--- src/rtl/addend_stream_packer.sv ---
// Packs a valid/ready addend stream into the adder chain's wide vector and returns the chain's sum over valid/ready.
// Optional early-end support is enabled with `define ADDEND_STREAM_PACKER_LAST_EN (addend_last_in ignored otherwise).
module addend_stream_packer #(
    parameter int ADDEND_WIDTH      = 16,
    parameter int NUMBER_OF_ADDENDS = 64,
    parameter int FINAL_SUM_WIDTH   = ADDEND_WIDTH,
    parameter int ADDER_LATENCY     = 6
) (
    input  logic                                            clk_in,
    input  logic                                            rst_in,
    input  logic [ADDEND_WIDTH-1:0]                         addend_in,
    input  logic                                            addend_valid_in,
    input  logic                                            addend_last_in,
    output logic                                            addend_ready_out,
    output logic [NUMBER_OF_ADDENDS-1:0][ADDEND_WIDTH-1:0]  addends_out,
    input  logic [FINAL_SUM_WIDTH-1:0]                      sum_in,
    output logic [FINAL_SUM_WIDTH-1:0]                      sum_out,
    output logic                                            sum_valid_out,
    input  logic                                            sum_ready_in,
    output logic                                            busy_out
);

    // Handshakes: a transfer happens on a rising edge where valid && ready;
    // ready never depends on valid, and valid/data hold until the transfer.

    localparam int CNT_W  = $clog2(NUMBER_OF_ADDENDS);
    localparam int WAIT_W = (ADDER_LATENCY > 0) ? $clog2(ADDER_LATENCY + 1) : 1;

    typedef enum logic [1:0] {
        FILL   = 2'd0,
        WAIT   = 2'd1,
        RESULT = 2'd2
    } state_t;

    state_t            state;
    logic [CNT_W-1:0]  count;
    logic [WAIT_W-1:0] wait_cnt;
    logic              beat_accept;
    logic              end_of_txn;

    assign addend_ready_out = (state == FILL);
    assign busy_out         = (state != FILL);
    assign beat_accept      = addend_valid_in && addend_ready_out;

`ifdef ADDEND_STREAM_PACKER_LAST_EN
    assign end_of_txn = beat_accept &&
                        ((count == CNT_W'(NUMBER_OF_ADDENDS - 1)) || addend_last_in);
`else
    logic unused_last;
    assign unused_last = addend_last_in;
    assign end_of_txn  = beat_accept && (count == CNT_W'(NUMBER_OF_ADDENDS - 1));
`endif

    always_ff @(posedge clk_in) begin
        if (rst_in) begin
            state         <= FILL;
            count         <= '0;
            wait_cnt      <= '0;
            addends_out   <= '0;
            sum_out       <= '0;
            sum_valid_out <= 1'b0;
        end else begin
            case (state)
                FILL: begin
                    if (beat_accept) begin
`ifdef ADDEND_STREAM_PACKER_LAST_EN
                        // An early end clears every slot above the last beat.
                        if (addend_last_in) begin
                            for (int i = 0; i < NUMBER_OF_ADDENDS; i++) begin
                                if (i > int'(count)) addends_out[i] <= '0;
                            end
                        end
`endif
                        addends_out[count] <= addend_in;
                        if (end_of_txn) begin
                            count    <= '0;
                            wait_cnt <= WAIT_W'(ADDER_LATENCY);
                            state    <= WAIT;
                        end else begin
                            count <= count + 1'b1;
                        end
                    end
                end
                WAIT: begin
                    // Vector stays put until the chain has had ADDER_LATENCY edges.
                    if (wait_cnt == '0) begin
                        sum_out       <= sum_in;
                        sum_valid_out <= 1'b1;
                        state         <= RESULT;
                    end else begin
                        wait_cnt <= wait_cnt - 1'b1;
                    end
                end
                RESULT: begin
                    if (sum_ready_in) begin
                        sum_valid_out <= 1'b0;
                        state         <= FILL;
                    end
                end
                default: state <= FILL;
            endcase
        end
    end

endmodule

--- config.mk ---
export PLATFORM = ihp-sg13g2
export DESIGN_NAME = addend_stream_packer
export DESIGN_NICKNAME = d
export VERILOG_FILES = /design/src/rtl/addend_stream_packer.sv
export SDC_FILE = /design/constraint.sdc
export NUM_CORES = 2
export LEC_CHECK = 0
export BUFFER_PORTS_ARGS = -buffer_cell sg13g2_buf_2
export CAP_MARGIN = 20
export CORE_MARGIN = 25
export CORE_UTILIZATION = 30
export DETAILED_ROUTE_END_ITERATION = 10
export GPL_ROUTABILITY_DRIVEN = 0
export HOLD_SLACK_MARGIN = 0.03
export PLACE_DENSITY_LB_ADDON = 0.3
export SLEW_MARGIN = 20
export SYNTH_ARGS = -nofsm -noshare
export SYNTH_HDL_FRONTEND = slang
export SYNTH_SLANG_ARGS = --single-unit
--- constraint.sdc ---
create_clock -name clk_in -period 1.6 [get_ports clk_in]
set_input_delay 0.24 -clock clk_in [delete_from_list [all_inputs] [get_ports clk_in]]
set_output_delay 0.24 -clock clk_in [all_outputs]
set_load 0.03 [all_outputs]
### Yosys cells after proc, flatten, opt, wreduce, memory -nomap -nowiden

Cells that the tools add are included.
Widths: inputs -> output; s select.

| word-level totals | value |
|---|---|
| input port bits | 37 |
| register bits after elaboration | 1052 |
| output and inout bits | 1043 |

| operators by class | value |
|---|---|
| magnitude comparators | 2 |
| multiplexer cells | 16 |
| add/subtract/negate cells | 2 |
| reductions and logical operators | 13 |
| equality and inequality tests | 8 |

Operators with widths:

| kind | count |
|---|---|
| $bwmux 1024 | 1 |
| $demux 16 s6 | 1 |
| $mux 16 | 1 |
| $mux 3 | 3 |
| $mux 2 | 4 |
| $reduce_and 4->1 | 2 |
| $lt 6x7->1 const B | 1 |
| $add 6x1->6 const B | 1 |
| $eq 6x6->1 const B | 1 |
| $ge 6x1->1 const B | 1 |
| $mux 6 | 1 |
| $ne 2x2->1 const B | 3 |
| $pmux 2 s3 | 1 |
| $pmux 3 s2 | 1 |
| $reduce_bool 2->1 | 3 |
| $ne 2x1->1 const B | 2 |
| $reduce_and 2->1 | 2 |
| $logic_and 1x1->1 | 3 |
| $logic_not 3->1 | 1 |
| $reduce_and 3->1 | 1 |
| $sub 3x1->3 const B | 1 |
| $eq 2x1->1 const B | 1 |
| $eq 2x2->1 const B | 1 |
| $logic_not 2->1 | 1 |
| other kinds (2) | 3 |

### Depth between registers and ports, before layout

| depth | value |
|---|---|
| depth after elaboration | 6 |
| gate-level depth with buffers | 9 |

### Worst setup path before layout

Ideal clock, no wire load.

| timing path | value |
|---|---|
| path type | reg-to-reg |
| start point | register state[0] |
| end point | register addends_out[875] (netlist name) |
| stages on the path, launching flop included | 10 |
| period minus slack after synthesis | 1.144 ns |
| slack | 0.456 ns |
| arrival time | 1.017 ns |
| cell sequence | dfrbpq_1 buf_8 nand2b_2 buf_8 buf_4 or4_1 buf_2 buf_2 nand3b_1 o21ai_1 |

| on the way | value |
|---|---|
| longest elaborated chain between the ends | 3 |

RTL lines:

| item | line | RTL |
|---|---|---|
| start: declaration | 35 | `state_t state;` |
| start signal: assignment | 56 | `state <= FILL;` |
| start signal: assignment | 78 | `state <= WAIT;` |
| start signal: assignment | 89 | `state <= RESULT;` |
| $logic_not 2->1 (*) | 41, 63 |  |
| $logic_and 1x1->1 | 43 | `assign beat_accept = addend_valid_in && addend_ready_out;` |
| $reduce_and 2->1 (no line) (*) | -- |  |
| end signal: indexed assignment | 74 | `addends_out[count] <= addend_in;` |
| end: declaration | 15 | `output logic [NUMBER_OF_ADDENDS-1:0][ADDEND_WIDTH-1:0] addends_out,` |

Mark *: on every way between the ends. The rest lies on a longest branch, timed or not.
A chain may end at the register's enable or synchronous reset.

### Worst setup path after layout

| timing path | value |
|---|---|
| start point | register count[1] |
| end point | register addends_out[388] (netlist name) |

| on the way | value |
|---|---|
| longest elaborated chain between the ends | 5 |

RTL lines:

| item | line | RTL |
|---|---|---|
| start: declaration | 36 | `logic [CNT_W-1:0] count;` |
| start signal: assignment | 80 | `count <= count + 1'b1;` |
| $lt 6x7->1 (not written as such) / $ge 6x1->1 (equally long branches) | 74 |  |
| $logic_and 1x1->1 (not written as such) | 74 |  |
| $mux 16 (not written as such) | 74 |  |
| $demux 16 s6 (*) | 74 |  |
| $bwmux 1024 (*) | 74 |  |

Marks and branches as above.

==> impl_metrics.env <==
export IMPL_status="complete, but fails checks"
export IMPL_violations="max-fanout violations, negative setup slack"
export IMPL_cp_arrival_ns=2.02
export IMPL_wl_metal3_um=142000
export IMPL_insertion_delay_ns=0.50
export IMPL_clk_pin_slew_ns=0.03
export IMPL_final_net_count=6565
export IMPL_syn_to_final_growth_pct=39.0
export IMPL_end_kind="register"
export IMPL_slew_violations=0
export IMPL_path_class="reg2reg"
export IMPL_critPathBufInv=8
export IMPL_cts_sinks=1052
export IMPL_power_switching_mw=10.1
export IMPL_antenna_found_initial=6
export IMPL_wl_metal2_um=127000
export IMPL_num_tap_cells=0
export IMPL_hp_class="reg2reg"
export IMPL_tightest_slew_ns=0.374
export IMPL_ir_drop_uv=13200
export IMPL_fin_util_pct=42.1
export IMPL_drv_fanout=1
export IMPL_track_usage_pct=10.2
export IMPL_place_inst=6220
export IMPL_maxCapViolations=0
export IMPL_skew_ns=0.109
export IMPL_gr_total_overflow=0
export IMPL_synth_seq_cells=1052
export IMPL_die_h_um=576
export IMPL_sequentialPowerShare_pct=56.4
export IMPL_comb_power_share_pct=3.4
export IMPL_holdWs_ns=0.292
export IMPL_floorplan_initialDensity_pct=30.3
export IMPL_wl_per_cell_um=42.3
export IMPL_synth_cell_types=31
export IMPL_cp_max_fo=8
export IMPL_worst_setup_path_start_kind="register"
export IMPL_drive_gt1_share_pct=26.7
export IMPL_ys_warn_count=1
export IMPL_core_area_um2=274000
export IMPL_wl_metal4_um=5940
export IMPL_max_freq_ghz=0.610
export IMPL_drc=0
export IMPL_cts_buffers=181
export IMPL_rows=138
export IMPL_leakage_nw=10700
export IMPL_synthCells=3824
export IMPL_ioPinCount=1080
export IMPL_cpMostUsedCell="buf_1"
export IMPL_post_place_ws_ns=0.0549
export IMPL_synthFlopType="dfrbpq_1"
export IMPL_final_setup_viol_count=8
export IMPL_p_int_mw=53.3
export IMPL_clockBufferDepth=4
export IMPL_syn_mean_instance_area_um2=21.7
export IMPL_fin_crit_ns=1.64
export IMPL_vias_per_cell=5.53
export IMPL_mappedNetlistArea_um2=83100
export IMPL_worstPathCellList="buf_2 > or2_1 > buf_4 > or4_2 > buf_1 > buf_1 > buf_1 > buf_1 > buf_1 > buf_1 > nand3b_1 > o21ai_1"
export IMPL_maxSlewHeadroom_pct=85.1
export IMPL_min_period_over_period_pct=103
export IMPL_cts_root_buf="buf_16"
export IMPL_clockPowerShare_pct=40.2
export IMPL_final_cells=6534
export IMPL_crit_family="buffers and inverters"
export IMPL_swShare_pct=15.9
export IMPL_rsz0062_at_grt="true"
export IMPL_grt_pass1_vias=37700
export IMPL_port_buffers=1078
export IMPL_grt_max_degree=17
export IMPL_cts_tree="done"
export IMPL_die_width_um=576
export IMPL_cpMaxStageDelayCell="or4_2"
export IMPL_cts_htree_levels=5
export IMPL_critical_path_max_stage_delay_ns=0.33
export IMPL_hold_violations=0
export IMPL_total_power_mw=63.4
export IMPL_first_pass_iters=4
export IMPL_fin_ws_ns=-0.0406
export IMPL_grt_pass1_wl_um=366000
export IMPL_vias=36100
export IMPL_place_hpwl_um=223000
export IMPL_required_ns=1.98
export IMPL_ys_seq_area_share_pct=62.0
export IMPL_die_area_um2=332000
export IMPL_power_density_nw_per_um2=549
export IMPL_finalWirelength_um=276000
export IMPL_ant_nets=0
export IMPL_initialDrtViolationCount=1944
## state kept, by name, summed over array words and instances, names as in the netlist
register       flops
addends_out     1024
count              6
state              2
sum_out           16
sum_valid_out      1
wait_cnt           3
## worst min-delay path, cell delays in order, from the launching register on
cell      delay (ns)
dfrbpq_1        0.17
nand3b_1        0.05
o21ai_1         0.04
## area by class of cell
| type | count | area (um^2) |
|---|---|---|
| Antenna cell | 3 | 16.3 |
| Clock buffer | 185 | 8390 |
| Multi-Input combinational cell | 2267 | 26600 |
| Fill cell | 16300 | 159000 |
| Sequential cell | 1052 | 51600 |
| Tie cell | 1052 | 7630 |
| Inverter | 4 | 23.6 |
| Timing Repair Buffer | 1970 | 21200 |
| Clock inverter | 1 | 10.9 |
## cell usage after synthesis (all sizes together) (2+ instances only)
library cell | count | share of area, %
nor2b | 406 | 4.4
mux2 | 384 | 8.4
nand3b | 645 | 9.9
buf | 500 | 6.0
nand2b | 22 | 0.25
nand2 | 58 | 0.51
or2 | 4 | 0.044
xnor2 | 4 | 0.070
or4 | 24 | 0.42
nand4 | 16 | 0.21
nor3 | 12 | 0.19
nor4 | 4 | 0.065
a21oi | 21 | 0.23
inv | 4 | 0.026
xor2 | 3 | 0.052
nor2 | 12 | 0.11
and2 | 2 | 0.022
dfrbpq | 1052 | 62
o21ai | 643 | 7.0
nand3 | 5 | 0.055
## metrics by stage
stage	instance area, um^2	setup TNS, ns
2_1_floorplan	90800	0
3_3_place_gp	103000	0
3_5_place_dp	103000	0
4_1_cts	111000	0
5_1_grt	116000	-21.95
6_report	116000	-0.231
## worst paths after layout
| path | startpoint | slack, ns | end | cells after the start |
|---|---|---|---|---|
| setup / recovery | count[1]$_SDFFE_PP0P_ | -0.04 | addends_out[388]$_SDFFE_PP0P_ | 12 |
| hold reg to reg | addends_out[792]$_SDFFE_PP0P_ | 0.29 | addends_out[792]$_SDFFE_PP0P_ | 2 |
| hold / removal | addends_out[792]$_SDFFE_PP0P_ | 0.29 | addends_out[792]$_SDFFE_PP0P_ | 2 |
| setup reg to reg | count[1]$_SDFFE_PP0P_ | -0.04 | addends_out[388]$_SDFFE_PP0P_ | 12 |
## power by group through the flow
stage               registers (mW)  clock network (mW)  logic (mW)
finish                        35.8                25.5        2.13
global route                  35.8                26.9        2.34
CTS                           35.8                25.7        2.05
detailed placement            36.1                   0        2.02
global placement              36.0                   0        2.02
floorplan                     36.1                   0        1.05
## kinds of logic (layout without fill, tap and decap cells)
family | after synthesis | after routing | synth area share [%]
buffers and inverters | 504 | 2160 | 6.07
muxes | 384 | 384 | 8.38
other | 1 | 1055 | 0.00873
DFF | 1052 | 1052 | 62.0
AOI/OAI and AO/OA | 665 | 665 | 7.26
xor gates and xnor gates | 7 | 7 | 0.122
and+or+nand+nor | 1211 | 1211 | 16.2
## timing repair
item,CTS,global route
endpoints found under the setup margin,0,541
hold buffers,20,32
resized for setup,0,428
hold endpoints to repair,21,395
setup buffers,0,79
## cells in the final DEF, fill, tap and decap left out, drive strengths merged
cell type,instances
and3,1
dlygate4sd3,52
nor4,4
nor2,12
nand2b,22
a21oi,21
buf,2103
inv,5
nand2,58
xnor2,4
tiehi,1052
a221oi,1
nand4,16
nand3b,645
o21ai,643
or2,4
dfrbpq,1052
xor2,3
nand3,5
nor3,12
or4,24
and2,2
antennanp,3
nor2b,406
mux2,384
## routing by layer
| metal | part of all wire (%) | GRT usage, % |
|---|---|---|
| Metal2 | 46 | 21.3 |
| Metal4 | 2.2 | 0.262 |
| Metal3 | 52 | 19.4 |
| Metal5 | 0.13 | 0.0492 |
No activity file was read; power rests on OpenSTA's default activity.
